File: src/rtl/lifo_seq_pkg.sv
// Shared encodings for the LIFO command sequencer: primitive stack effects, opcodes, error codes.
// The depth-checking feature is enabled by defining LIFO_SEQ_DEPTH_CHK_EN.
package lifo_seq_pkg;

  typedef enum logic [2:0] {
    NONE_SE = 3'd0,
    DROP_SE = 3'd1,
    PUSH_SE = 3'd2,
    RPLC_SE = 3'd3,
    SWAP_SE = 3'd4,
    OVER_SE = 3'd5,
    ROT3_SE = 3'd6
  } se_e;

  localparam logic [3:0] OP_NOP   = 4'd0;
  localparam logic [3:0] OP_PUSH  = 4'd1;
  localparam logic [3:0] OP_DROP  = 4'd2;
  localparam logic [3:0] OP_DUP   = 4'd3;
  localparam logic [3:0] OP_SWAP  = 4'd4;
  localparam logic [3:0] OP_OVER  = 4'd5;
  localparam logic [3:0] OP_ROT   = 4'd6;
  localparam logic [3:0] OP_NIP   = 4'd7;
  localparam logic [3:0] OP_TUCK  = 4'd8;
  localparam logic [3:0] OP_DROP2 = 4'd9;
  localparam logic [3:0] OP_DUP2  = 4'd10;
  localparam logic [3:0] OP_MROT  = 4'd11;
  localparam logic [3:0] OP_RPLC  = 4'd12;

  localparam logic [1:0] ERR_NONE    = 2'b00;
  localparam logic [1:0] ERR_UNDER   = 2'b01;
  localparam logic [1:0] ERR_OVER    = 2'b10;
  localparam logic [1:0] ERR_ILLEGAL = 2'b11;

  typedef enum logic [1:0] {
    DSEL_ZERO,
    DSEL_IN,
    DSEL_S0
  } dsel_e;

  typedef struct packed {
    se_e   se1;
    se_e   se2;
    logic  two_step;
    dsel_e data_sel;
    logic  illegal;
  } dec_t;

endpackage

File: src/rtl/lifo_seq_dec.sv
// Combinational decode of a compound stack op into one or two primitive stack effects.
// min_depth/growth ports exist only when LIFO_SEQ_DEPTH_CHK_EN is defined.
module lifo_seq_dec
  import lifo_seq_pkg::*;
(
  input  logic [3:0] op,
  output dec_t       dec
`ifdef LIFO_SEQ_DEPTH_CHK_EN
  ,
  output logic [1:0] min_depth,
  output logic [2:0] growth
`endif
);

  // NOTE: every output gets a default before the case so no latch is inferred.
  always_comb begin
    dec = '{se1: NONE_SE, se2: NONE_SE, two_step: 1'b0, data_sel: DSEL_ZERO, illegal: 1'b0};
    case (op)
      OP_NOP:   ;
      OP_PUSH:  begin dec.se1 = PUSH_SE; dec.data_sel = DSEL_IN; end
      OP_DROP:  dec.se1 = DROP_SE;
      OP_DUP:   begin dec.se1 = PUSH_SE; dec.data_sel = DSEL_S0; end
      OP_SWAP:  dec.se1 = SWAP_SE;
      OP_OVER:  dec.se1 = OVER_SE;
      OP_ROT:   dec.se1 = ROT3_SE;
      OP_NIP:   begin dec.se1 = SWAP_SE; dec.se2 = DROP_SE; dec.two_step = 1'b1; end
      OP_TUCK:  begin dec.se1 = SWAP_SE; dec.se2 = OVER_SE; dec.two_step = 1'b1; end
      OP_DROP2: begin dec.se1 = DROP_SE; dec.se2 = DROP_SE; dec.two_step = 1'b1; end
      OP_DUP2:  begin dec.se1 = OVER_SE; dec.se2 = OVER_SE; dec.two_step = 1'b1; end
      OP_MROT:  begin dec.se1 = ROT3_SE; dec.se2 = ROT3_SE; dec.two_step = 1'b1; end
      OP_RPLC:  begin dec.se1 = RPLC_SE; dec.data_sel = DSEL_IN; end
      default:  dec.illegal = 1'b1;
    endcase
  end

`ifdef LIFO_SEQ_DEPTH_CHK_EN
  // growth is two's complement: 3'b111 = -1, 3'b110 = -2
  always_comb begin
    min_depth = 2'd0;
    growth    = 3'd0;
    case (op)
      OP_PUSH:  growth = 3'd1;
      OP_DROP:  begin min_depth = 2'd1; growth = 3'b111; end
      OP_DUP:   begin min_depth = 2'd1; growth = 3'd1;   end
      OP_SWAP:  min_depth = 2'd2;
      OP_OVER:  begin min_depth = 2'd2; growth = 3'd1;   end
      OP_ROT:   min_depth = 2'd3;
      OP_NIP:   begin min_depth = 2'd2; growth = 3'b111; end
      OP_TUCK:  begin min_depth = 2'd2; growth = 3'd1;   end
      OP_DROP2: begin min_depth = 2'd2; growth = 3'b110; end
      OP_DUP2:  begin min_depth = 2'd2; growth = 3'd2;   end
      OP_MROT:  min_depth = 2'd3;
      OP_RPLC:  min_depth = 2'd1;
      default:  ;
    endcase
  end
`endif

endmodule

File: src/rtl/lifo_seq.sv
// Command-side sequencer for the stack-effect LIFO: accepts compound ops, issues primitive effects.
// Define LIFO_SEQ_DEPTH_CHK_EN to build the depth counter and underflow/overflow checks.
module lifo_seq
  import lifo_seq_pkg::*;
#(
  parameter  int WIDTH = 8,
  parameter  int DEPTH = 12,
  localparam int DW    = $clog2(DEPTH + 1)
) (
  input  logic             i_clk,
  input  logic             i_rst,
  input  logic             i_valid,
  output logic             o_ready,
  input  logic [3:0]       i_op,
  input  logic [WIDTH-1:0] i_data,
  input  logic [WIDTH-1:0] i_s0,
  output logic [2:0]       o_se,
  output logic [WIDTH-1:0] o_data,
  output logic [DW-1:0]    o_depth,
  output logic             o_err,
  output logic [1:0]       o_err_code
);

  localparam logic [1:0] IDLE   = 2'd0;
  localparam logic [1:0] ISSUE1 = 2'd1;
  localparam logic [1:0] ISSUE2 = 2'd2;

  logic [1:0]       state;
  se_e              se_q;
  se_e              se2_q;
  logic [WIDTH-1:0] data_q;
  logic             err;
  logic [1:0]       err_code;

  dec_t             dec;
  logic             accept;
  logic             underflow;
  logic             overflow;
  logic             fault;
  logic             issue;
  logic [1:0]       fault_code;
  logic [WIDTH-1:0] data_in;

`ifdef LIFO_SEQ_DEPTH_CHK_EN
  logic [1:0]          min_depth;
  logic [2:0]          growth;
  logic [DW-1:0]       depth_q;
  logic signed [DW+1:0] depth_sum;

  lifo_seq_dec u_dec (
    .op        (i_op),
    .dec       (dec),
    .min_depth (min_depth),
    .growth    (growth)
  );

  // Two guard bits keep the signed sum exact, so the checks never see a wrapped value.
  assign depth_sum = $signed({2'b00, depth_q}) + $signed({{(DW-1){growth[2]}}, growth});
  assign underflow = depth_q < DW'(min_depth);
  assign overflow  = depth_sum > $signed((DW+2)'(DEPTH));

  always_ff @(posedge i_clk) begin
    if (i_rst)      depth_q <= '0;
    else if (issue) depth_q <= depth_sum[DW-1:0];
  end

  assign o_depth = depth_q;
`else
  lifo_seq_dec u_dec (
    .op  (i_op),
    .dec (dec)
  );

  assign underflow = 1'b0;
  assign overflow  = 1'b0;
  assign o_depth   = '0;
`endif

  assign o_ready    = (state == IDLE) && !i_rst;
  assign accept     = i_valid && o_ready;
  assign fault      = accept && !err && (dec.illegal || underflow || overflow);
  assign issue      = accept && !err && !dec.illegal && !underflow && !overflow && (dec.se1 != NONE_SE);
  assign fault_code = dec.illegal ? ERR_ILLEGAL : (underflow ? ERR_UNDER : ERR_OVER);

  always_comb begin
    case (dec.data_sel)
      DSEL_IN: data_in = i_data;
      DSEL_S0: data_in = i_s0;
      default: data_in = '0;
    endcase
  end

  // NOTE: sequential state uses non-blocking assignments; reset is synchronous and active-high.
  always_ff @(posedge i_clk) begin
    if (i_rst) begin
      state    <= IDLE;
      se_q     <= NONE_SE;
      se2_q    <= NONE_SE;
      data_q   <= '0;
      err      <= 1'b0;
      err_code <= ERR_NONE;
    end else begin
      case (state)
        IDLE: begin
          if (issue) begin
            state  <= ISSUE1;
            se_q   <= dec.se1;
            se2_q  <= dec.two_step ? dec.se2 : NONE_SE;
            data_q <= data_in;
          end
        end
        ISSUE1: begin
          data_q <= '0;
          se2_q  <= NONE_SE;
          if (se2_q != NONE_SE) begin
            state <= ISSUE2;
            se_q  <= se2_q;
          end else begin
            state <= IDLE;
            se_q  <= NONE_SE;
          end
        end
        default: begin
          state  <= IDLE;
          se_q   <= NONE_SE;
          data_q <= '0;
        end
      endcase
      // Only the first fault is recorded; later ops are swallowed while err stays set.
      if (fault) begin
        err      <= 1'b1;
        err_code <= fault_code;
      end
    end
  end

  assign o_se       = se_q;
  assign o_data     = data_q;
  assign o_err      = err;
  assign o_err_code = err_code;

endmodule

File: config.mk
export PLATFORM = ihp-sg13g2
export DESIGN_NAME = lifo_seq
export DESIGN_NICKNAME = d
export VERILOG_FILES = /design/src/rtl/lifo_seq_pkg.sv /design/src/rtl/lifo_seq_dec.sv /design/src/rtl/lifo_seq.sv
export SDC_FILE = /design/constraint.sdc
export NUM_CORES = 1
export LEC_CHECK = 0
export ABC_AREA = 1
export BUFFER_PORTS_ARGS = -buffer_cell sg13g2_buf_2
export CAP_MARGIN = 20
export CORE_AREA = 18 18 81 84
export CTS_CLUSTER_SIZE = 4
export DETAILED_ROUTE_END_ITERATION = 10
export DIE_AREA = 0 0 99 102
export PLACE_DENSITY_LB_ADDON = 0.25
export SETUP_SLACK_MARGIN = 0.3
export SLEW_MARGIN = 20
export SYNTH_ARGS = -nofsm -noshare
export SYNTH_HDL_FRONTEND = slang
export SYNTH_SLANG_ARGS = --single-unit
File: constraint.sdc
create_clock -name i_clk -period 2.2 [get_ports i_clk]
set_input_delay 0.22 -clock i_clk [delete_from_list [all_inputs] [get_ports i_clk]]
set_output_delay 0.22 -clock i_clk [all_outputs]
set_load 0.005 [all_outputs]
File: ihp-sg13g2_excerpts/config.mk
# From ihp-sg13g2/config.mk (excerpt)
# A value set with ?= is a default, which the design's own settings replace.
export DONT_USE_CELLS += \
sg13g2_lgcp_1 \
sg13g2_sighold \
sg13g2_slgcp_1 \
sg13g2_dfrbp_2
export CORE_MARGIN ?= 17.5
export PLACE_DENSITY ?= 0.65
export MIN_ROUTING_LAYER    ?= Metal2
export MAX_ROUTING_LAYER    ?= Metal5
File: ihp-sg13g2_excerpts/tech.lef
# From ihp-sg13g2/lef/sg13g2_tech.lef (excerpt)
LAYER Metal2
  TYPE ROUTING ;
  DIRECTION VERTICAL ;
  PITCH 0.48 ;
  WIDTH 0.20 ;
END Metal2
LAYER Metal3
  TYPE ROUTING ;
  DIRECTION HORIZONTAL ;
  PITCH 0.42 ;
  WIDTH 0.20 ;
END Metal3
LAYER Metal4
  TYPE ROUTING ;
  DIRECTION VERTICAL ;
  PITCH 0.48 ;
  WIDTH 0.20 ;
END Metal4
LAYER Metal5
  TYPE ROUTING ;
  DIRECTION HORIZONTAL ;
  PITCH 0.42 ;
  WIDTH 0.20 ;
END Metal5
# From ihp-sg13g2/lef/sg13g2_stdcell.lef (excerpt)
SITE CoreSite
  CLASS CORE ;
  SIZE 0.48 BY 3.78 ;
END CoreSite
File: ihp-sg13g2_excerpts/setRC.tcl
# From ihp-sg13g2/setRC.tcl (excerpt)
# Resistance in kohm and capacitance in pF, per um of wire. Final timing uses extracted values instead.
set_layer_rc -layer Metal2 -resistance 2.53519E-03 -capacitance 1.69121E-04
set_layer_rc -layer Metal3 -resistance 1.54329E-03 -capacitance 1.82832E-04
set_layer_rc -layer Metal4 -resistance 6.31424E-04 -capacitance 1.66454E-04
set_layer_rc -layer Metal5 -resistance 6.84051E-04 -capacitance 8.57431E-05
set_wire_rc -signal -resistance 2.07259E-03 -capacitance 1.73072E-04
set_wire_rc -clock -resistance 2.48603E-03 -capacitance 1.44812E-04
File: ihp-sg13g2_excerpts/cells.lib
/* Excerpt of the cell library that the flow read, with its values unchanged. It holds, for a
   selection of cell families, the type with the most instances after synthesis of run 1. Some cells
   of the worst setup path after synthesis of run 1 are included. Delay tables are given for some
   arcs of that path, cut to the rows and columns near its slews and loads. Everything else is left
   out. */
/* ihp-sg13g2/lib/sg13g2_stdcell_typ_1p20V_25C.lib */
library (sg13g2_stdcell_typ_1p20V_25C) {
  delay_model : table_lookup;
  capacitive_load_unit (1,pf);
  leakage_power_unit : "1pW";
  time_unit : "1ns";
  voltage_unit : "1V";
  nom_temperature : 25;
  nom_voltage : 1.2;
  operating_conditions (sg13g2_stdcell_typ_1p20V_25C) {
    process : 1;
    temperature : 25;
    voltage : 1.2;
  }
  lu_table_template (TIMING_DELAY_7x7ds1) {
    variable_1 : input_net_transition;
    variable_2 : total_output_net_capacitance;
  }
  cell (sg13g2_a21oi_1) {
    area : 9.072;
    cell_leakage_power : 114.477;
    pin (Y) {
      direction : "output";
      function : "!((A1*A2)+B1)";
      timing () {
        related_pin : "A1";
        timing_sense : negative_unate;
        timing_type : combinational;
        cell_rise (TIMING_DELAY_7x7ds1) {
          index_1 ("0.0186, 0.0966, 0.174");
          index_2 ("0.001, 0.0234, 0.039");
          values ( \
            "0.0469102, 0.178703, 0.268736", \
            "0.0726478, 0.211162, 0.301619", \
            "0.0867366, 0.238452, 0.33006" \
          );
        }
      }
    }
    pin (A1) {
      direction : "input";
      capacitance : 0.00301392;
      rise_capacitance : 0.00298592;
      fall_capacitance : 0.00304192;
    }
    pin (A2) {
      direction : "input";
      capacitance : 0.00304949;
      rise_capacitance : 0.00309582;
      fall_capacitance : 0.00300316;
    }
    pin (B1) {
      direction : "input";
      capacitance : 0.00287829;
      rise_capacitance : 0.0029488;
      fall_capacitance : 0.00280779;
    }
  }
  cell (sg13g2_dfrbpq_1) {
    area : 48.9888;
    cell_leakage_power : 510.516;
    pin (Q) {
      direction : "output";
      function : "IQ";
    }
    pin (CLK) {
      direction : "input";
      capacitance : 0.00276968;
      rise_capacitance : 0.00296935;
      fall_capacitance : 0.00253673;
    }
    pin (D) {
      direction : "input";
      capacitance : 0.00141962;
      rise_capacitance : 0.00140953;
      fall_capacitance : 0.00142972;
    }
    pin (RESET_B) {
      direction : "input";
      capacitance : 0.00508666;
      rise_capacitance : 0.00509659;
      fall_capacitance : 0.00507838;
    }
    ff (IQ,IQN) {
      clear : "RESET_B'";
      clocked_on : "CLK";
      next_state : "D";
    }
  }
  cell (sg13g2_inv_1) {
    area : 5.4432;
    cell_leakage_power : 63.0032;
    pin (Y) {
      direction : "output";
      function : "!(A)";
      timing () {
        related_pin : "A";
        timing_sense : negative_unate;
        timing_type : combinational;
        cell_rise (TIMING_DELAY_7x7ds1) {
          index_1 ("0.0186, 0.0966, 0.174");
          index_2 ("0.001, 0.0234");
          values ( \
            "0.0205647, 0.0848969", \
            "0.0398334, 0.127379", \
            "0.0494593, 0.16103" \
          );
        }
      }
    }
    pin (A) {
      direction : "input";
      capacitance : 0.00286745;
      rise_capacitance : 0.0029192;
      fall_capacitance : 0.00281571;
    }
  }
  cell (sg13g2_nand2_1) {
    area : 7.2576;
    cell_leakage_power : 81.2456;
    pin (Y) {
      direction : "output";
      function : "!(A*B)";
    }
    pin (A) {
      direction : "input";
      capacitance : 0.00288593;
      rise_capacitance : 0.00292764;
      fall_capacitance : 0.00284422;
    }
    pin (B) {
      direction : "input";
      capacitance : 0.00297812;
      rise_capacitance : 0.00309603;
      fall_capacitance : 0.0028602;
    }
  }
  cell (sg13g2_nand2_2) {
    area : 10.8864;
    pin (Y) {
      direction : "output";
      function : "!(A*B)";
      timing () {
        related_pin : "A";
        timing_sense : negative_unate;
        timing_type : combinational;
        cell_fall (TIMING_DELAY_7x7ds1) {
          index_1 ("0.0186, 0.0966");
          index_2 ("0.001, 0.0468, 0.078");
          values ( \
            "0.027759, 0.128487, 0.194985", \
            "0.0486642, 0.169885, 0.237191" \
          );
        }
      }
    }
    pin (A) {
      direction : "input";
      capacitance : 0.00559162;
      rise_capacitance : 0.00568422;
      fall_capacitance : 0.00549903;
    }
    pin (B) {
      direction : "input";
      capacitance : 0.00571313;
      rise_capacitance : 0.00595231;
      fall_capacitance : 0.00547395;
    }
  }
  cell (sg13g2_nor2_1) {
    area : 7.2576;
    pin (Y) {
      direction : "output";
      function : "!(A+B)";
      timing () {
        related_pin : "A";
        timing_sense : negative_unate;
        timing_type : combinational;
        cell_rise (TIMING_DELAY_7x7ds1) {
          index_1 ("0.0186, 0.0966");
          index_2 ("0.001, 0.0234");
          values ( \
            "0.0419479, 0.172917", \
            "0.0656106, 0.20404" \
          );
        }
      }
    }
    pin (A) {
      direction : "input";
      capacitance : 0.00304068;
      rise_capacitance : 0.00301218;
      fall_capacitance : 0.00306918;
    }
    pin (B) {
      direction : "input";
      capacitance : 0.00291906;
      rise_capacitance : 0.00299277;
      fall_capacitance : 0.00284534;
    }
  }
  cell (sg13g2_o21ai_1) {
    area : 9.072;
    cell_leakage_power : 126.64;
    pin (Y) {
      direction : "output";
      function : "!((A1+A2)*B1)";
    }
    pin (A1) {
      direction : "input";
      capacitance : 0.00337155;
      rise_capacitance : 0.00346418;
      fall_capacitance : 0.00327892;
    }
    pin (A2) {
      direction : "input";
      capacitance : 0.0033406;
      rise_capacitance : 0.00352754;
      fall_capacitance : 0.00315366;
    }
    pin (B1) {
      direction : "input";
      capacitance : 0.00320963;
      rise_capacitance : 0.00329962;
      fall_capacitance : 0.00311964;
    }
  }
}
# Yosys cells after proc, flatten, opt, wreduce, memory -nomap -nowiden
# Cells that the tools add are included.
# totals
in_bits,23
elab_cells,62
register_bits,19
output_inout_bits,19
# op_classes
reduce_logical,24
bitwise,1
eq_ne,16
muxes,15
# op_table
cell,count
equality test 4 bit (second input constant),5
case mux 3 bit (6 select lines),1
equality test 4 x 3 -> 1 bit (second input constant),4
case mux 8 bit (2 select lines),1
OR reduction 2 bit,8
OR reduction 13 bit,1
two-way mux 3 bit,4
case mux 3 bit (2 select lines),2
case mux 4 bit (3 select lines),1
equality test 4 x 2 -> 1 bit (second input constant),2
case mux 2 bit (2 select lines),2
logical AND 1 bit,6
nonzero test 3 bit,2
equality test 2 x 1 -> 1 bit (second input constant),2
equality test 4 x 1 -> 1 bit (second input constant),1
logical NOT 4 bit,1
two-way mux 2 bit,2
OR reduction 3 bit,1
equality test 2 bit (second input constant),1
logical NOT 1 bit,2
logical NOT 2 bit,1
two-way mux 1 bit,2
!= test 2 bit (second input constant),1
AND reduction 2 bit,1
2 further kinds,2

# Logic depth before layout (Yosys ltp)
# Gate-level depths: netlist of run 1.
# depth
word_depth,8
mapped_depth,9
mapped_depth_nobuf,9

# Modules after synthesis
# A second synthesis of run 1 with hierarchy kept.
# hier_totals
cells_unflattened,142
area_unflattened_um2,1953.8
# modules_own_cells
mod,cells_each,instances,area_per_inst_um2,seq_area_each_um2
lifo_seq,108,1,1643.5,881.8
lifo_seq_dec,34,1,310.3,0.0

# Worst setup path after synthesis of run 1
# OpenSTA, ideal clock, no wires.
# synth_timing
path_kind,input-to-reg
startpoint,in i_op[2]
endpoint,reg se2_q[1]
slack_ns,1.312
path_stages,9
setup_ns,0.123
n_path_buf,0
arrival_ns,0.765
t_required_ns,2.077
path_cell_list,inv_1 > nand2_2 > nor2_1 > nor2_1 > nand2_2 > nand2_2 > nand2_2 > nand2_1 > a21oi_1
# synth_via
elab_chain_cells,7
word_cells_on_any_way,31
classes_between,eq/ne (13); mux (5); reduce/logical (13)
# synth_lines
item,line,text
from (decl),lifo_seq.sv:14,"input logic [3:0] i_op,"
equality test 4 x 3 -> 1 bit (tied with other cells),lifo_seq_dec.sv:18,case (op)
OR reduction 3 bit (no source line) or OR reduction 2 bit (tied branches),--,
case mux 3 bit (6 select lines),lifo_seq_dec.sv:18,
nonzero test 3 bit,lifo_seq.sv:82,assign issue = accept && !err && !dec.illegal && !underflow && !overflow && (dec.se1 != NONE_SE);
logical AND 1 bit,lifo_seq.sv:82,
!= test 2 bit (no source line),--,
AND reduction 2 bit (no source line),--,
to (signal assigned),lifo_seq.sv:108,se2_q <= dec.two_step ? dec.se2 : NONE_SE;
to (decl),lifo_seq.sv:30,se_e se2_q;
# Several ways; a longest one is shown, not always the timed one. The select of a mux whose other input is x is not followed.
# A chain may end at the register's enable or synchronous reset.

# Worst setup path in the final report of run 1
# layout_timing
startpoint,reg state[0]
endpoint,"reg data_q[2], in the netlist o_data[2]"
# layout_via
elab_chain_cells,6
word_cells_on_any_way,8
classes_between,bitwise (1); reduce/logical (7)
# layout_lines
item,line,text
from (decl),lifo_seq.sv:28,logic [1:0] state;
from (signal assigned),lifo_seq.sv:96,state <= IDLE;
from (signal assigned),lifo_seq.sv:106,state <= ISSUE1;
from (signal assigned),lifo_seq.sv:116,state <= ISSUE2;
logical NOT 2 bit *,"lifo_seq.sv:79, lifo_seq.sv:103",
logical AND 1 bit,lifo_seq.sv:79,assign o_ready = (state == IDLE) && !i_rst;
logical AND 1 bit,lifo_seq.sv:80,assign accept = i_valid && o_ready;
logical AND 1 bit (3 in series),lifo_seq.sv:82,
to (signal assigned),lifo_seq.sv:109,data_q <= data_in;
to (decl),lifo_seq.sv:31,logic [WIDTH-1:0] data_q;
# Every way passes the cells marked *; elsewhere a longest branch is shown, timed or not.

# The excerpt's cells in the synthesized netlist of run 1
# synth_cell_usage
cell_type,count,total_area_um2
a21oi_1,20,181.4
dfrbpq_1,18,881.8
nand2_1,14,101.6
inv_1,11,59.9
o21ai_1,10,90.7
nor2_1,8,58.1
nand2_2,5,54.4
types not in the excerpt (17),37,375.2
total,123,1803.2

# Cell delays on the worst setup path before layout of run 1
# OpenSTA, ideal clock, no wires.
# synth_path_start
path_kind,input-to-reg
input_arrival_ns,0.2200
# synth_arcs
cell_type,pins,edges,input_slew_ns,fanout,output_load_pF,arc_delay_ns
inv_1,A -> Y,fall -> rise,0.0000,3,0.0118,0.0444
nand2_2,A -> Y,rise -> fall,0.0521,4,0.0146,0.0694
nor2_1,A -> Y,fall -> rise,0.0602,1,0.0030,0.0666
nor2_1,B -> Y,rise -> fall,0.0477,1,0.0055,0.0421
nand2_2,A -> Y,fall -> rise,0.0380,6,0.0299,0.0706
nand2_2,A -> Y,rise -> fall,0.0749,6,0.0236,0.0998
nand2_2,A -> Y,fall -> rise,0.0877,3,0.0088,0.0518
nand2_1,A -> Y,rise -> fall,0.0412,1,0.0030,0.0458
a21oi_1,A1 -> Y,fall -> rise,0.0342,1,0.0014,0.0545
# synth_capture
arrival_ns,0.7649
t_required_ns,2.0770
slack_ns,1.3121

==> impl_metrics.tcl, run 1 <==
set metrics [dict create \
    syn_area_mm2 0.001804 \
    layout_commonest_cell "buf_2" \
    nNetsFinal 207 \
    wl_metal4_um 73 \
    place_inst 177 \
    wl_um 3735 \
    crit_path_max_incr_delay_ns 0.20 \
    clkSlewWorstSetupHoldPaths_ns 0.06 \
    rrSetupSlack_ns 0.99 \
    yosys-top-cells-area "dfrbpq_1 (49%), a21oi_1 (10%), nand2_1 (5.6%)" \
    critPathBufInv 3 \
    hold_viol_final 0 \
    stdcell_count 184 \
    cp_cell_sequence "nor2_2 -> nand2_2 -> nor2b_2 -> nand2_2 -> inv_4 -> buf_1 -> buf_1 -> a21oi_1 -> a21oi_1" \
    hold_start "i_rst" \
    setup_ws_ns 0.9877 \
    cts_buffer_depth 2 \
    place.gp.congestion 0.5067 \
    drc 0 \
    ys_seq_elements 18 \
    irDropWorstVdd_mv 4.245 \
    netlist_instances 123 \
    slowest_stage "dfrbpq_1" \
    r2r_cells 9 \
    drt-initial-drc-count 87 \
    yosys.cell_types.count 24 \
    clk_latency_ns 0.19 \
    initial_utilization 0.4498 \
    fin_crit_ns 1.212 \
    hold_path_class "in2reg" \
    overflow 0 \
    regToRegStartpoint "state[0]$_SDFFE_PP0P_" \
    synth_area_per_cell_um2 14.66 \
    taps 0 \
    drv_fanout 0 \
    pre_cts_ws_ns 0.9033 \
    power_mw 0.6776 \
    max_slew_margin 0.9287 \
    worst_pin_slew_ns 0.1787 \
    synthToLayoutAreaGrowth_pct 27.57 \
    metal3_length_um 1653 \
    arrival_ns 1.28 \
    wl_per_cell_um 20.30 \
    hold_end "o_err$_SDFFE_PP0P_" \
    grt_setup_unrepaired "false" \
    cts_tree "done" \
    first_pass_iters 4 \
    post_cts_resized 0 \
    die_area_mm2 0.01010 \
    n_antenna_cell 0 \
    skew_ns 0.007482 \
    p_leak_nw 114.2 \
    grt_pass1_vias 983 \
    ctsHtreeMaxLevel 2 \
    dp_hpwl_um 3116 \
    outcome "finished clean" \
    cts_setup_buffers 0 \
    hold_depth 2 \
    metal2Wirelength_um 2008 \
    p_per_area_mw_per_mm2 294.5 \
    start_kind "register" \
    drive_gt1_frac 0.3043 \
    numCtsBuffers 5 \
    pin_count 42 \
    cts-root-buf "buf_2" \
    endpoint_kind "register" \
    crit_path_max_fanout 8 \
    required_ns 2.26 \
    port_buffers 37 \
    critPathKind "reg2reg" \
    period_share 0.5510 \
    grt_pass1_wl_um 6040 \
    final_area_mm2 0.002301 \
    path_depth 9 \
    reg2reg_to "o_data[2]$_SDFFE_PP0P_" \
    grt_max_degree 9 \
    slew_violations 0 \
    viasPerCell 5.071 \
    maxCapViolations 0 \
    die_w_um 99 \
    cp_top_family "simple AND/OR/NAND/NOR gates" \
    setup_viol 0 \
    holdWs_ns 0.1992 \
    clkSinkCount 18 \
    ys_seq_area_frac 0.4890 \
    placed_area_mm2 0.002244 \
    utilization 0.5738 \
    fillers 243 \
    ant_nets 0 \
    yosysTopAreaCellShare 0.4890 \
    setup_tns_ns 0 \
    routed-via-count 933 \
    track_usage 0.05569 \
    grt_antenna_before_repair 0 \
    die_h_um 102 \
    max_freq_mhz 824.9 \
    ys.warnings.count 1 \
    synth_top_cell_by_area "dfrbpq_1" \
    final_cell_mix "buf_2 (42), a21oi_1 (20), dfrbpq_1 (18), tiehi (18), nand2_1 (14)" \
    core-area_mm2 0.004010 \
    fp-row-count 17 \
    holdBufCountCts 0 \
]
routing by layer:
layer	vias to the layer above	track usage	share of wire
Metal5	-	0	0
Metal4	0	0.0004701	0.020
Metal3	13	0.09030	0.44
Metal2	402	0.1363	0.54
Metal1	518	-	-
cells by family after synthesis:
group / share of synthesized area
other cells: 0.008050
simple gates: 0.2123
buf+inv: 0.08553
compound gates: 0.2051
flops: 0.4890
final cells by class:
class	count	area [um2]	area share
Inverter	14	85.28	0.03707
Tie cell	22	159.7	0.06940
Timing Repair Buffer	41	364.7	0.1585
Clock inverter	2	10.89	0.004732
Multi-Input combinational cell	82	753.0	0.3273
Clock buffer	5	45.36	0.01972
Sequential cell	18	881.8	0.3833
power breakdown:
part | switching, mW | total [mW] | internal (mW)
registers | 0.00662 | 0.472 | 0.466
clock network | 0.0726 | 0.121 | 0.0479
logic | 0.0479 | 0.0849 | 0.0369
total | 0.127 | 0.678 | 0.550
synth_stat cells:
master	instances
nor2b_2	1
nor3_2	1
nand2_2	5
nand2b_1	1
a21oi_1	20
a22oi_1	9
o21ai_1	10
dfrbpq_1	18
tiehi	1
nand3_1	2
nor2_1	8
nand2_1	14
inv_1	11
nor2b_1	4
buf_2	1
inv_4	1
buf_8	1
nor3_1	1
buf_1	5
nand3b_1	1
tielo	1
nor2_2	4
inv_2	2
nand4_1	1
registers in the layout, summed over array words and instances, names as in the netlist:
register and count:
o_err_code 1, o_err 1, state 2, se2_q 3, o_data 8, o_se 3
how the worst max path moves through the flow:
stage | from | endpoint | slack, ns
final | state[0]$_SDFFE_PP0P_ | o_data[2]$_SDFFE_PP0P_ | 0.99
after CTS | state[1]$_SDFFE_PP0P_ | o_data[2]$_SDFFE_PP0P_ | 0.98
after detailed placement | i_rst | o_data[6]$_SDFFE_PP0P_ | 0.90
after floorplan | i_op[2] | se2_q[1]$_SDFFE_PP0P_ | 1.31
after global routing | state[1]$_SDFFE_PP0P_ | o_data[2]$_SDFFE_PP0P_ | 0.83
after global placement | i_rst | o_data[5]$_SDFFE_PP0P_ | 0.96
Power figures use the tool's default switching activity.
==> run 2: changes to the inputs <==
Settings changed: CORE_AREA 18 18 81 84 to default, CORE_UTILIZATION from default to 45, DIE_AREA 0 0 99 102 to default.
Clock period 2.2 ns to 1 ns, I/O delays scaled along.
==> run 2 against run 1 <==
Sequential power increased by 120%. Combinational power increased to 2.9 times the previous value. Critical endpoint is now o_data[0]$_SDFFE_PP0P_. Fmax increased by 32%. Global-route usage increased by 0.50 points. Largest power group unchanged. Highest routed layer unchanged. Critical path depth decreased by 1. First-iteration DRC count decreased by 15%. Power increased by 130%. Sequential cell count unchanged.
==> impl_metrics.tcl, run 2 (synthesized netlist as in run 1, its figures left out) <==
set metrics [dict create \
    outcome "finished clean" \
    crit_path_max_fanout 7 \
    cts-root-buf "buf_2" \
    clk_latency_ns 0.20 \
    routed-via-count 983 \
    path_depth 8 \
    hold_start "i_data[4]" \
    critPathKind "reg2reg" \
    worst_pin_slew_ns 0.1760 \
    regToRegStartpoint "state[0]$_SDFFE_PP0P_" \
    rrSetupSlack_ns 0.08 \
    die_w_um 98.31 \
    numCtsBuffers 5 \
    p_per_area_mw_per_mm2 603.1 \
    endpoint_kind "register" \
    core-area_mm2 0.003803 \
    fillers 216 \
    drv_fanout 0 \
    max_freq_mhz 1086 \
    p_clk_frac 0.171 \
    synthToLayoutAreaGrowth_pct 43.16 \
    power_mw 1.557 \
    max_slew_margin 0.9298 \
    n_antenna_cell 0 \
    required_ns 1.08 \
    grt_antenna_before_repair 0 \
    slew_violations 0 \
    p_sw_mw 0.3048 \
    first_pass_iters 4 \
    hold_end "o_data[4]$_SDFFE_PP0P_" \
    nNetsFinal 220 \
    switching_share 0.1957 \
    final_area_mm2 0.002582 \
    grt_setup_unrepaired "true" \
    period_share 0.9210 \
    crit_path_max_incr_delay_ns 0.20 \
    cts_tree "done" \
    cp_cell_sequence "nor2_2 -> nand2_2 -> nor2b_2 -> nand2_2 -> inv_4 -> buf_16 -> o21ai_1 -> a21oi_2" \
    holdBufCountCts 0 \
    clkSlewWorstSetupHoldPaths_ns 0.07 \
    maxCapViolations 0 \
    internal_power_mw 1.252 \
    drive_gt1_frac 0.3909 \
    initial_utilization 0.4742 \
    cp_top_family "simple AND/OR/NAND/NOR gates" \
    hold_viol_final 0 \
    cts_buffer_depth 2 \
    irDropWorstVdd_mv 4.461 \
    skew_ns 0.01425 \
    holdWs_ns 0.1185 \
    drc 0 \
    track_usage 0.06069 \
    fp-row-count 16 \
    r2r_cells 8 \
    arrival_ns 1.00 \
    dp_hpwl_um 3272 \
    setup_viol 0 \
    power.share.sequential 0.669 \
    hold_path_class "in2reg" \
    wl_per_cell_um 20.54 \
    final_cell_mix "buf_2 (44), tiehi (18), dfrbpq_1 (16)" \
    ant_nets 0 \
    viasPerCell 4.990 \
    pin_count 42 \
    die_area_mm2 0.009664 \
    clkSinkCount 18 \
    taps 0 \
    grt_pass1_wl_um 6084 \
    combinationalPowerShare 0.160 \
    overflow 0 \
    reg2reg_to "o_data[0]$_SDFFE_PP0P_" \
    layout_commonest_cell "buf_2" \
    slowest_stage "dfrbpq_2" \
    grt_max_degree 9 \
    crit_top_cell "nand2_2" \
    place.gp.congestion 0.5459 \
    wl_um 4046 \
    drt-initial-drc-count 74 \
    hold_depth 3 \
    die_h_um 98.31 \
    start_kind "register" \
    port_buffers 37 \
    grt_pass1_vias 973 \
    largest_register_ffs 8 \
    placed_area_mm2 0.002317 \
    fin_crit_ns 0.9210 \
    ctsHtreeMaxLevel 2 \
    p_leak_nw 87.03 \
    critPathBufInv 2 \
]
run 2: power by group through the flow:
stage / Clock (mW) / Sequential (mW) / Combinational (mW)
floorplan: 0 / 1.05 / 0.111
global placement: 0 / 1.05 / 0.195
detailed placement: 0 / 1.06 / 0.202
CTS: 0.274 / 1.04 / 0.222
global route: 0.313 / 1.04 / 0.274
finish: 0.267 / 1.04 / 0.249
run 2: final cells by class:
cell class | instances | area [um2] | share of cell area
Timing Repair Buffer | 54 | 571.5 | 0.2214
Multi-Input combinational cell | 82 | 820.1 | 0.3176
Clock buffer | 5 | 45.36 | 0.01757
Tie cell | 22 | 159.7 | 0.06184
Sequential cell | 18 | 885.4 | 0.3429
Inverter | 14 | 88.91 | 0.03443
Clock inverter | 2 | 10.89 | 0.004216
run 2: worst min-delay path, cell delays in order:
cell	delay (ns)
buf_2	0.06
a22oi_1	0.08
a21oi_2	0.06
run 2: worst max-delay path by stage:
stage,startpoint,to
final,state[0]$_SDFFE_PP0P_,o_data[0]$_SDFFE_PP0P_
after global placement,i_op[2],se2_q[1]$_SDFFE_PP0P_
after global routing,state[0]$_SDFFE_PP0P_,o_data[0]$_SDFFE_PP0P_
after CTS,state[0]$_SDFFE_PP0P_,o_data[0]$_SDFFE_PP0P_
after detailed placement,i_op[2],se2_q[1]$_SDFFE_PP0P_
after floorplan,state[1]$_SDFFE_PP0P_,se2_q[1]$_SDFFE_PP0P_
run 2: metrics by stage:
step	setup TNS, ns	worst slack (ns)	util	cells
after global placement	0	0.07521	0.6093	180
after detailed placement	0	0.02136	0.6093	180
final	0	0.07904	0.6789	197
after global routing	-0.02230	-0.01522	0.6789	197
after floorplan	0	0.1299	-	143
after CTS	0	0.07398	0.6498	191
run 2: timing repair:
action                     CTS  global route
resized for setup            9             8
setup endpoints to repair   16            19
pin swaps                    3             1
setup buffers                4             6
run 2: metal layers:
layer,global-route usage,wire length [um]
Metal2,0.1738,2420
Metal4,0,115
Metal3,0.08124,1509
Metal5,0,0
==> run 3: changes to the inputs <==
Settings changed: ABC_AREA 1 to default, CORE_UTILIZATION 45 to 47.
==> run 3 against run 2 <==
Synthesized area increased by 22%. Worst hold slack improved by 0.069 ns. Via count increased by 25%. Largest power group unchanged. Highest routed layer unchanged.
==> impl_metrics.tcl, run 3 <==
set metrics [dict create \
    synth_top_cell_by_area "dfrbpq_1" \
    track_usage 0.06316 \
    crit_path_max_fanout 5 \
    outcome "finished clean" \
    grt_setup_unrepaired "true" \
    arrival_ns 1.05 \
    first_pass_iters 4 \
    yosys.cell_types.count 31 \
    stdcell_count 234 \
    largest_register_ffs 8 \
    slowest_stage "dfrbpq_2" \
    yosysTopAreaCellShare 0.4000 \
    p_leak_nw 109.5 \
    yosys-top-cells-area "dfrbpq_1 (40%), o21ai_1 (9.1%), nand2_1 (6.3%)" \
    fp-row-count 17 \
    grt_max_degree 9 \
    grt_pass1_vias 1235 \
    drive_gt1_frac 0.2991 \
    metal2Wirelength_um 2668 \
    irDropWorstVdd_mv 3.824 \
    fin_crit_ns 0.9649 \
    die_w_um 103.5 \
    wl_um 4812 \
    overflow 0 \
    cts-root-buf "buf_2" \
    place_inst 214 \
    endpoint_kind "register" \
    grt_antenna_before_repair 0 \
    crit_path_max_incr_delay_ns 0.20 \
    setup_viol 0 \
    maxCapViolations 0 \
    r2r_cells 6 \
    synthTopCellsByCount "o21ai_1 (22), nand2_1 (19), dfrbpq_1 (18)" \
    synthFlopType "dfrbpq_1" \
    viasPerCell 5.252 \
    drv_fanout 0 \
    wl_metal4_um 135 \
    clkSinkCount 18 \
    pin_count 42 \
    cp_cell_sequence "nor2_2 -> buf_2 -> nand3_1 -> buf_1 -> nor3_1 -> nand2b_1" \
    max_slew_margin 0.9102 \
    routed-via-count 1229 \
    ctsHtreeMaxLevel 2 \
    cts_tree "done" \
    ys_seq_area_frac 0.4000 \
    hold_depth 5 \
    hold_path_class "in2reg" \
    worst_pin_slew_ns 0.2252 \
    metal3_length_um 2008 \
    max_freq_mhz 1036 \
    die_area_mm2 0.01071 \
    start_kind "register" \
    ys_seq_elements 18 \
    ant_nets 0 \
    synth_area_per_cell_um2 14.31 \
    critPathKind "reg2reg" \
    required_ns 1.08 \
    dp_hpwl_um 3703 \
    taps 0 \
    clkSlewWorstSetupHoldPaths_ns 0.07 \
    cts_buffer_depth 2 \
    layout_commonest_cell "buf_2" \
    clk_latency_ns 0.20 \
    slew_violations 0 \
    ys.warnings.count 1 \
    final_area_mm2 0.002874 \
    n_antenna_cell 0 \
    drc 0 \
    core-area_mm2 0.004380 \
    hold_viol_final 0 \
    period_share 0.9649 \
    netlist_instances 154 \
    die_h_um 103.5 \
    wl_per_cell_um 20.56 \
    syn_area_mm2 0.002204 \
    p_per_area_mw_per_mm2 533.7 \
    skew_ns 0.01269 \
    place.gp.congestion 0.5233 \
    final_cell_mix "buf_2 (48), o21ai_1 (22), nand2_1 (18), tiehi (18), buf_1 (17)" \
    placed_area_mm2 0.002665 \
    yosysMostFrequentCell "o21ai_1" \
    numCtsBuffers 5 \
    grt_pass1_wl_um 7423 \
    initial_utilization 0.5033 \
    synthToLayoutAreaGrowth_pct 30.37 \
    drt-initial-drc-count 100 \
    nNetsFinal 257 \
    port_buffers 37 \
]
==> run 3: cell count changes after synthesis, moves of 4 or more <==
cell,previous run,this run
a21oi_1,20,14
a22oi_1,9,0
inv_1,11,5
nand2_1,14,19
nand2_2,5,1
nand2b_1,1,12
nor2_1,8,12
nor3_1,1,5
o21ai_1,10,22
==> run 3: timing repair <==
action,4_1_cts,5_1_grt
pin swaps,5,3
setup buffers,7,6
setup endpoints to repair,19,21
hold buffers,0,0
gates resized for setup,7,5
==> run 3: critical path: cells and delay by family (launching register included) <==
| kind | cells | cell delay [ns] |
|---|---|---|
| AND/OR/NAND/NOR | 4 | 0.44 |
| buffers and inverters | 2 | 0.23 |
| flip-flops | 1 | 0.20 |
==> run 3: per-stage QoR <==
stage	hold WS (ns)	setup TNS [ns]	setup slack, ns	util	power, mW
2_1_floorplan	0.1527	0	0.06078	-	1.163
3_3_place_gp	0.2811	0	0.07096	0.6085	1.238
3_5_place_dp	0.2854	0	0.02368	0.6085	1.244
4_1_cts	0.1816	0	0.09957	0.6367	1.516
5_1_grt	0.1986	-0.03476	-0.02426	0.6562	1.599
6_report	0.1871	0	0.03507	0.6562	1.534
==> run 3: area by class of cell <==
cell class / instances / area [um2]
clock buffer: 5 / 45.36
clock inverter: 2 / 10.89
fill: 235 / 1506
inverter: 6 / 38.10
multi-input combinational: 115 / 1096
sequential: 18 / 887.2
tie: 22 / 159.7
timing repair buffer: 66 / 636.9
==> run 3: metal layers <==
metal,vias to the layer above,global-route usage,part of all wire
Metal1,665,-,-
Metal2,544,0.1603,0.55
Metal5,-,0,0
Metal3,20,0.09872,0.42
Metal4,0,0.001821,0.028
==> run 3: final timing paths <==
kind / startpoint / to / slack [ns]
hold reg to reg: o_data[2]$_SDFFE_PP0P_ / o_data[2]$_SDFFE_PP0P_ / 0.30
setup / recovery: state[1]$_SDFFE_PP0P_ / se2_q[1]$_SDFFE_PP0P_ / 0.04
hold / removal: i_data[1] / o_data[1]$_SDFFE_PP0P_ / 0.19
setup reg to reg: state[1]$_SDFFE_PP0P_ / se2_q[1]$_SDFFE_PP0P_ / 0.04
==> run 3: where the power goes <==
part | switching (mW) | internal, mW | total, mW
combinational | 0.127 | 0.122 | 0.248
clock | 0.168 | 0.105 | 0.273
sequential | 0.0103 | 1.00 | 1.01
==> run 3: logic make-up (layout without fill, tap and decap cells) <==
group	count (synthesis)	after routing	synth area share
AO/OA/AOI/OAI	37	37	0.1547
XOR/XNOR	1	1	0.006584
buffers and inverters	19	79	0.1029
flip-flops	18	18	0.4000
multiplexers	1	1	0.008230
other	2	22	0.006584
AND/OR/NAND/NOR	76	76	0.3210
